==> config.mk <==
export PLATFORM = ihp-sg13g2
export DESIGN_NAME = mux5_rr_arbiter
export DESIGN_NICKNAME = d
export VERILOG_FILES = /design/src/rtl/mux5_rr_arbiter.sv
export SDC_FILE = /design/constraint.sdc
export NUM_CORES = 1
export LEC_CHECK = 0
export ABC_AREA = 1
export ABC_CLOCK_PERIOD_IN_PS = 2400
export BUFFER_PORTS_ARGS = -buffer_cell sg13g2_buf_2
export CAP_MARGIN = 20
export CORE_MARGIN = 24
export CORE_UTILIZATION = 49
export DETAILED_ROUTE_END_ITERATION = 16
export PLACE_DENSITY = 0.82
export SLEW_MARGIN = 5
export SYNTH_ARGS = -nofsm -noshare
export SYNTH_HDL_FRONTEND = slang
export SYNTH_SLANG_ARGS = --single-unit
export TNS_END_PERCENT = 5
==> constraint.sdc <==
create_clock -name clk -period 2.4 [get_ports clk]
set_clock_uncertainty 0.2 [all_clocks]
set_input_delay 0.12 -clock clk [delete_from_list [all_inputs] [get_ports clk]]
set_output_delay 0.12 -clock clk [all_outputs]
set_load 0.02 [all_outputs]
==> src/rtl/mux5_rr_arbiter.sv <==
// mux5_rr_arbiter: round-robin arbiter driving the shared 5:1 source mux
// select, with a registered valid/ready output stage.
// Optional build macro: ARB_LOCK_EN (lets a granted requester hold the
// grant across beats via lock[k]); undefined gives pure round-robin.
module mux5_rr_arbiter #(
    parameter int WIDTH = 16,
    parameter int NREQ  = 5
) (
    input  logic             clk,
    input  logic             reset,
    input  logic [4:0]       req,
    input  logic [4:0]       lock,
    input  logic [WIDTH-1:0] i0,
    input  logic [WIDTH-1:0] i1,
    input  logic [WIDTH-1:0] i2,
    input  logic [WIDTH-1:0] i3,
    input  logic [WIDTH-1:0] i4,
    output logic [4:0]       gnt,
    output logic [2:0]       sel,
    output logic [WIDTH-1:0] out_data,
    output logic [2:0]       out_src,
    output logic             out_valid,
    input  logic             out_ready
);

    logic [2:0]       ptr;
    logic [4:0]       eff_req;
    logic [2:0]       win;
    logic             free;
    logic             cap;
    logic [WIDTH-1:0] win_data;

    function automatic logic [2:0] inc5(input logic [2:0] k);
        return (k == 3'd4) ? 3'd0 : k + 3'd1;
    endfunction

`ifdef ARB_LOCK_EN
    logic       locked;
    logic [2:0] owner;

    // While locked only the owner's request is visible to the search
    always_comb begin
        eff_req = req;
        if (locked) eff_req = req & (5'b00001 << owner);
    end
`else
    logic lock_unused;
    assign lock_unused = ^lock;

    // Pure round-robin: every request takes part in the search
    always_comb begin
        eff_req = req;
    end
`endif

    assign free = !out_valid || out_ready;
    assign cap  = free && (|eff_req) && !reset;

    // Scan requests from ptr upward, wrapping 4 -> 0; first hit wins
    always_comb begin
        logic       found;
        logic [3:0] s;
        win   = '0;
        found = 1'b0;
        s     = '0;
        for (int unsigned o = 0; o < NREQ; o++) begin
            s = {1'b0, ptr} + 4'(o);
            if (s >= 4'd5) s = s - 4'd5;
            if (!found && eff_req[s[2:0]]) begin
                found = 1'b1;
                win   = s[2:0];
            end
        end
    end

    // Grant and mux select are only asserted on an actual capture
    always_comb begin
        gnt = '0;
        sel = '0;
        if (cap) begin
            gnt = 5'b00001 << win;
            sel = win;
        end
    end

    // Source mux; select codes above 4 never occur
    always_comb begin
        case (win)
            3'd0:    win_data = i0;
            3'd1:    win_data = i1;
            3'd2:    win_data = i2;
            3'd3:    win_data = i3;
            3'd4:    win_data = i4;
            default: win_data = '0;
        endcase
    end

    // Output register, rotation pointer and (optional) lock state
    always_ff @(posedge clk) begin
        if (reset) begin
            ptr       <= '0;
            out_valid <= 1'b0;
            out_data  <= '0;
            out_src   <= '0;
`ifdef ARB_LOCK_EN
            locked    <= 1'b0;
            owner     <= '0;
`endif
        end else begin
            if (cap) begin
                out_data  <= win_data;
                out_src   <= win;
                out_valid <= 1'b1;
`ifdef ARB_LOCK_EN
                // ptr stays put while a lock is taken or held; it moves past
                // the owner only on the final (unlocked) beat
                if (lock[win]) begin
                    locked <= 1'b1;
                    owner  <= win;
                end else begin
                    locked <= 1'b0;
                    ptr    <= inc5(win);
                end
`else
                ptr <= inc5(win);
`endif
            end else if (out_valid && out_ready) begin
                out_valid <= 1'b0;
            end
`ifdef ARB_LOCK_EN
            if (locked && !req[owner]) begin
                locked <= 1'b0;
                ptr    <= inc5(owner);
            end
`endif
        end
    end

endmodule

==> results.toml, run 1 <==
[finish]
areaGrowthSynthToFinish_pct = 48.1
layout.area.seq_um2 = 1130
nNetsFinal = 659
diodes = 0
num-fill-cells = 376
final_cell_mix = "buf_2, nand2_1, nand3_1"
multi_input_area_um2 = 2550
drive_gt1_share_pct = 31.9
layout_commonest_cell = "buf_2"

[worst_setup_path]
worst_ep_required_time_ns = 2.08
worst_setup_path_end_kind = "primary output"
cp.arrival_ns = 1.96
crit_type = "register to primary output"
path_max_fanout = 4
critPathLaunchType = "register"
cp_cell_sequence = "xor2_1 > buf_2 > buf_1 > nand2_2 > nand2_1 > nand2_1 > nor2_1 > nor3_2 > nor2_2 > nor2b_2 > buf_1 > nand3_1 > nand2_1 > nor2b_1 > nor2_2 > inv_1 > nor2_2 > buf_2"
cp_slowest_cell = "dfrbpq_2"
cpPeakStageDelay_ns = 0.21

[sta]
fmaxAchievable_mhz = 438
worstMarginPinSlew_ns = 0.206
setup_viol = 0
hold-worst-slack_ns = 0.00450
maxSlewViolCount = 0
worst_slack_ns = 0.119
finalCriticalPeriod_ns = 2.28
relSlewSlack_pct = 91.8
rsz0062_at_grt = "true"
fanout_violations = 0
hold_viol = 0
finalCritPeriodShare_pct = 95.1

[logic_synthesis]
seq_area_frac_synth_pct = 28.0
synthCells = 361
synth_area_um2 = 4030
syn_area_per_cell_um2 = 11.2
ys_ff_latch = 23
ys_warn_count = 1
synth.distinct_cells = 21

[detailed_routing]
wl_metal4_um = 770
vias = 3086
post_drt_wl_per_cell_um = 23.3
route.layer.metal2.wl_um = 7070
wl_um = 13100
wl_metal3_um = 5290
drc_errors = 0
antenna_left = 0
dr.pass1.iters = 4
via_per_inst = 5.46
first_iter_violations = 250

[floorplan]
core_area_um2 = 7850
start_util_pct = 51.3
ioPinCount = 121
num_rows = 23
die_area_um2 = 19200
fp.dieH_um = 139
n_tap_cell = 0
dieWidth_um = 139

[placed_design]
gp_congestion = 0.577
placement.io_buffers = 115
pre_cts_slack_ns = -0.00666
dp_hpwl_um = 10600

[global_routing]
grt_pass1_vias = 2950
antenna_found_initial = 0
grt_use_metal4_pct = 0
grt_use_total_pct = 8.85
grt_max_degree = 9
grt-ovfl-total = 0
gr-usage-metal2_pct = 24.1
metal3_usage_pct = 12.7
grt_pass1_wl_um = 19400
top_usage_layer = "Metal2"

[cts]
tritoncts = "done"
path_clk_slew_ns = 0.05
cts_made_buffers = 5
clk_latency_ns = 0.20
cts_buffer_depth = 2
cts_root_buf = "buf_4"
cts_sinks = 23
htree_levels = 2

[run]
cap_violations = 0

[status]
outcome = "finished, final reports clean"

[worst_hold_path]
hold_path_class = "input pin to register"
==> final timing paths <==
path              start      endpoint  slack [ns]  cells past startpoint
min               i2[7]   out_data[7]       0.005                      5
min reg2reg  out_src[2]    out_src[2]        0.11                      2
max              ptr[0]        gnt[1]        0.12                     18
max reg2reg      ptr[0]  out_data[13]        0.12                     20
==> critical path, delay by kind of cell (launching register included) <==
kind / cells / cell delay, ns
and+or+nand+nor: 12 / 0.87
buffers and inverters: 5 / 0.52
DFF: 1 / 0.21
xor gates and xnor gates: 1 / 0.17
==> cell usage after synthesis (all sizes together) <==
cell	n	area share, %
nand2	103	20
nor2b	3	0.77
a21oi	68	17
xnor2	2	0.72
nand3	61	14
nor3	6	1.5
buf	21	5.8
o21ai	6	1.4
tiehi	1	0.18
inv	27	3.7
nor2	39	7.4
xor2	1	0.36
dfrbpq	23	28
==> flip-flops by register name, summed over array words and instances, names as in the netlist <==
register	flops
out_valid	1
out_src	3
ptr	3
out_data	16
==> through the flow <==
step                      util, %  std cells  setup TNS (ns)  area [um2]
after floorplan                 -        383               0        4190
after global routing         76.0        565          -0.596        5960
after global placement       68.6        522               0        5390
after detailed placement     68.6        522        -0.00666        5390
after CTS                    73.9        551               0        5800
final                        76.0        565               0        5960
==> logic make-up (layout without fill, tap and decap cells) <==
kind of cell              count (synthesis)  after routing  synth area share [%]
AOI/OAI and AO/OA                        74             74                  18.0
other                                     1             23                 0.180
and+or+nand+nor                         212            212                  43.3
buffers and inverters                    48            230                  9.46
DFF                                      23             23                  28.0
xor gates and xnor gates                  3              3                  1.08
==> area by class of cell <==
class	instances	area share, %
clock inverters	1	0.0913
repair buffers	197	31.7
tie cells	23	2.80
clock buffers	5	1.22
flip-flops and latches	23	19.0
multi-input cells	289	42.8
inverters	27	2.46
==> metal layers <==
metal | part of all wire, % | vias up
Metal5 | 0.091 | -
Metal4 | 5.9 | 4
Metal3 | 40 | 132
Metal2 | 54 | 1357
Metal1 | - | 1593
==> repair_timing <==
action	CTS	global route
setup buffers	5	15
pin swaps	2	7
hold buffers	18	0
setup endpoints to repair	12	25
hold endpoints to repair	17	0
resized for setup	1	19
cloned	0	0
Power of run 1 is left out: the tool's default activity adds up to more than one toggle a clock period on the data nets, which glitch-free logic cannot reach.
==> run 2, diff against run 1 <==
Settings changed: GPL_TIMING_DRIVEN set to 0.
==> run 2 against run 1 <==
  * Routed wire length rose by 26%
  * Non-clock buffer count increased by 13
  * First-iteration DRC count is 67% higher
  * Critical endpoint is now gnt[0]
  * Global-route usage increased by 0.87 points
  * Via count up 17%
  * Sequential cell count stayed put
  * Die area did not move
  * Worst hold slack improved by 0.0054 ns
  * The run now ends with negative setup slack unresolved
==> results.toml, run 2 (synthesized netlist as in run 1, its figures left out) <==
[status]
outcome = "complete, but fails checks"
violations = "negative setup slack"

[cts]
cts_made_buffers = 5
clk_latency_ns = 0.20
tritoncts = "done"
cts_root_buf = "buf_4"
cts_sinks = 23
path_clk_slew_ns = 0.06
cts_buffer_depth = 2
htree_levels = 2

[global_routing]
grt_pass1_wl_um = 20900
grt_use_total_pct = 9.72
antenna_found_initial = 0
grt-ovfl-total = 0
grt_max_degree = 9
grt_pass1_vias = 3078

[detailed_routing]
wl_um = 16500
wl_metal3_um = 6500
dr.pass1.iters = 5
vias = 3599
first_iter_violations = 418
top_layer_used = "Metal5"
wl_metal4_um = 2150
drc_errors = 0
via_per_inst = 6.23
post_drt_wl_per_cell_um = 28.6
route.layer.metal2.wl_um = 7780
antenna_left = 0

[sta]
setup_viol = 25
fanout_violations = 0
rsz0062_at_grt = "true"
worstMarginPinSlew_ns = 0.233
worst_slack_ns = -0.195
finalCriticalPeriod_ns = 2.60
fmaxAchievable_mhz = 385
finalCritPeriodShare_pct = 108
maxSlewViolCount = 0
fin_tns_setup_ns = -2.82
relSlewSlack_pct = 90.7
hold_viol = 0

[finish]
largest_reg_flops = 16
layout_commonest_cell = "buf_2"
nNetsFinal = 672
top_register = "out_data"
num-fill-cells = 295
final_cell_mix = "buf_2, nand2_1, nand3_1"
diodes = 0
areaGrowthSynthToFinish_pct = 63.8
drive_gt1_share_pct = 38.4
stdcell_area_um2 = 6600
reg.largest.list = "out_data: 16 flops, out_src: 3 flops, ptr: 3 flops"
final_util_pct = 84.1

[floorplan]
num_rows = 23
start_util_pct = 51.3
fp.dieH_um = 139
dieWidth_um = 139
die_area_um2 = 19200
n_tap_cell = 0
ioPinCount = 121
core_area_um2 = 7850

[worst_setup_path]
r2r_cells = 21
r2r-start = "ptr[0]"
r2r_slack_ns = -0.13
cp.arrival_ns = 2.28
rr_endpoint = "out_data[13]"
worst_ep_required_time_ns = 2.08
crit_type = "register to primary output"
critPathLaunchType = "register"
worst_setup_path_end_kind = "primary output"
path_max_fanout = 8

[worst_hold_path]
hold_end = "out_data[8]"
hold_path_class = "input pin to register"
worstHoldStart = "i2[8]"
whs_path_depth = 5

[placed_design]
pre_cts_slack_ns = -0.471
dp_hpwl_um = 11100
placement.io_buffers = 114
gp_congestion = 0.583
placedInstanceArea_um2 = 5360

[run]
cap_violations = 0
==> run 2: cell count changes in the layout (fill, tap and decap cells not counted), sizes merged <==
cell  before  now
buf      184  197
==> run 2: area by class of cell <==
class / count / area, um2 / area share [%]
clock inverter: 1 / 5.44 / 0.0825
buffer: 21 / 314 / 4.76
sequential: 23 / 1130 / 17.1
timing repair buffer: 189 / 2100 / 31.8
inverter: 27 / 167 / 2.53
tie: 23 / 167 / 2.53
clock buffer: 5 / 72.6 / 1.10
multi-input combinational: 289 / 2640 / 40.0
==> run 2: what timing repair did <==
action / 4_1_cts / 5_1_grt
pin swaps: 4 / 21
setup buffers: 16 / 22
hold buffers: 18 / 0
endpoints found under the hold margin: 18 / 0
resized for setup: 27 / 71
endpoints found under the setup margin: 26 / 29
==> run 2: how the worst max path moves through the flow <==
stage | startpoint | end | slack [ns] | cells after the start
finish | ptr[0] | gnt[0] | -0.20 | 20
global route | ptr[0] | gnt[0] | -0.36 | 20
CTS | ptr[0] | gnt[0] | -0.02 | 20
detailed placement | ptr[2] | out_data[7] | -0.47 | 19
global placement | ptr[0] | sel[2] | 0.03 | 17
floorplan | ptr[0] | ptr[1] | 0.22 | 16
==> run 2: worst max-delay path: stages, from the launching register on <==
cell	delay, ns
dfrbpq_2	0.20
buf_8	0.08
xor2_1	0.16
buf_4	0.17
nand2_2	0.07
nand2_2	0.04
nand3_1	0.11
nand3_1	0.11
nand2_2	0.10
nand2_2	0.07
nor2b_2	0.06
nand3_1	0.06
nand3_1	0.11
buf_2	0.11
buf_8	0.08
buf_16	0.07
buf_16	0.07
inv_8	0.02
nand3_1	0.12
nor2_1	0.12
buf_2	0.13
==> run 2: stage by stage <==
step	cells	hold WS, ns
3_5_place_dp	516	0.0575
3_3_place_gp	497	0.0953
5_1_grt	578	0.0142
4_1_cts	556	0.0000100
2_1_floorplan	383	0.0267
6_report	578	0.00994
==> run 2: per-layer routing <==
metal / up-vias / global-route usage (%)
Metal5: - / 0
Metal4: 17 / 0.381
Metal3: 332 / 14.1
Metal2: 1631 / 25.8
Metal1: 1619 / -
Power of run 2 is left out for the same reason.
==> run 3, diff against run 2 <==
Settings changed: CORE_ASPECT_RATIO set to 0.75.
==> run 3 against run 2 <==
  * Worst setup slack improved by 0.11 ns
  * Via count decreased by 0.31%
  * Final area rose by 1.3%
  * Critical endpoint is now sel[2]
  * Global-route usage is essentially flat
  * Fmax is 4.3% higher
  * Clock-buffer cell count is the same
  * The run still ends with negative setup slack unresolved
  * Utilization up 0.43 points
  * Register-to-register slack better by 0.05 ns
  * Die area grew 0.47%
  * Worst hold slack better by 0.0018 ns
  * Final cell count is 2.6% higher
==> results.toml, run 3 (synthesized netlist as in run 1, its figures left out) <==
[finish]
drive_gt1_share_pct = 38.8
num-fill-cells = 276
top_register = "out_data"
diodes = 0
final_util_pct = 84.5
largest_reg_flops = 16
layout_commonest_cell = "buf_2"
final_cell_mix = "buf_2, nand2_1, nand3_1"
layout.area.seq_um2 = 1130
areaGrowthSynthToFinish_pct = 66.0
nNetsFinal = 687
reg.largest.list = "out_data: 16 flops, out_src: 3 flops, ptr: 3 flops"
multi_input_area_um2 = 2680

[worst_hold_path]
hold_path_class = "input pin to register"

[worst_setup_path]
path_max_fanout = 8
cp.arrival_ns = 2.17
cp_top_family = "simple AND/OR/NAND/NOR gates"
worst-path-buf-inv = 9
critPathLaunchType = "register"
cpPeakStageDelay_ns = 0.20
crit_type = "register to primary output"
cp_cell_sequence = "buf_2 > buf_4 > nand2_1 > nor2_2 > a21oi_1 > a21oi_1 > nor3_2 > nor2_2 > nor2b_2 > nand3_1 > nand3_1 > buf_2 > buf_8 > buf_16 > buf_16 > inv_8 > nor2_2 > buf_1 > buf_2"
worst_ep_required_time_ns = 2.08
cp_slowest_cell = "dfrbpq_1"
worst_setup_path_end_kind = "primary output"

[sta]
hold_viol = 0
maxSlewViolCount = 0
fmaxAchievable_mhz = 402
finalCritPeriodShare_pct = 104
finalCriticalPeriod_ns = 2.49
setup_viol = 21
relSlewSlack_pct = 90.5
fanout_violations = 0
worst_slack_ns = -0.0894
rsz0062_at_grt = "true"
worstMarginPinSlew_ns = 0.238

[floorplan]
core_area_um2 = 7910
n_tap_cell = 0
die_area_um2 = 19300
num_rows = 20
dieWidth_um = 153
ioPinCount = 121
fp.dieH_um = 127
start_util_pct = 50.9

[cts]
path_clk_slew_ns = 0.05
htree_levels = 2
clk_latency_ns = 0.19
cts_sinks = 23
tritoncts = "done"
cts_buffer_depth = 2
cts_made_buffers = 5
cts_root_buf = "buf_4"

[detailed_routing]
antenna_left = 0
route.layer.metal2.wl_um = 7700
wl_um = 16900
post_drt_wl_per_cell_um = 28.6
wl_metal4_um = 2100
dr.pass1.iters = 4
via_per_inst = 6.05
wl_metal3_um = 7110
drc_errors = 0
first_iter_violations = 337
vias = 3588

[placed_design]
dp_hpwl_um = 11400
placement.io_buffers = 114
gp_congestion = 0.601

[status]
violations = "negative setup slack"
outcome = "complete, but fails checks"

[global_routing]
grt_use_total_pct = 9.70
grt_max_degree = 9
grt_pass1_vias = 3107
antenna_found_initial = 0
grt_pass1_wl_um = 21000
grt-ovfl-total = 0

[run]
cap_violations = 0
-- run 3: cell types whose count changed in the layout (fill, tap and decap cells not counted), moves of 5 or more --
cell,delta
nand2_1,-8
buf_1,+12
buf_8,-5
nor2_1,-5
dlygate4sd3_1,+5
nor2_2,+5
nand2_2,+8
-- run 3: final cells by class --
| class | instances | share of cell area [%] |
|---|---|---|
| clock inverter | 1 | 0.0814 |
| multi-input combinational | 289 | 40.1 |
| sequential | 23 | 16.9 |
| timing repair buffer | 204 | 32.6 |
| inverter | 27 | 2.47 |
| tie | 23 | 2.50 |
| buffer | 21 | 4.26 |
| clock buffer | 5 | 1.09 |
-- run 3: worst reg2reg max path, delay by kind of cell (launching register included) --
kind | cells | stage delay, ns
AND/OR/NAND/NOR | 10 | 1.00
buffers and inverters | 6 | 0.66
flip-flops | 1 | 0.20
AO/OA/AOI/OAI | 3 | 0.28
-- run 3: stage by stage --
step | hold slack [ns] | std cells | cell area (um2) | setup WS, ns | TNS [ns]
detailed placement | 0.0609 | 516 | 5360 | -0.460 | -7.09
finish | 0.0118 | 593 | 6680 | -0.0894 | -0.964
CTS | 0.00316 | 558 | 5990 | -0.0438 | -0.0660
global placement | 0.0949 | 497 | 5220 | -0.0550 | -0.0577
global route | 0.00238 | 593 | 6680 | -0.234 | -4.10
floorplan | 0.0267 | 383 | 4190 | 0.217 | 0
-- run 3: repair_timing --
action                                 4_1_cts  5_1_grt
setup endpoints to repair                   28       27
pin swaps                                    6       19
setup buffers                               15       33
hold buffers                                21        2
gates resized for setup                     27       69
endpoints found under the hold margin       18        2
-- run 3: final timing paths --
check / start / to / slack, ns / cells past startpoint
max: ptr[2] / sel[2] / -0.09 / 19
min: i2[8] / out_data[8] / 0.01 / 5
max reg2reg: ptr[2] / out_data[1] / -0.08 / 19
min reg2reg: out_data[15] / out_data[15] / 0.12 / 2
-- run 3: per-layer routing --
layer / vias to the layer above / global-route usage (%) / share of wire (%)
Metal1: 1648 / - / -
Metal4: 7 / 0.384 / 12
Metal2: 1659 / 23.8 / 45
Metal5: - / 0 / 0.18
Metal3: 274 / 15.7 / 42
Power of run 3 is left out for the same reason.
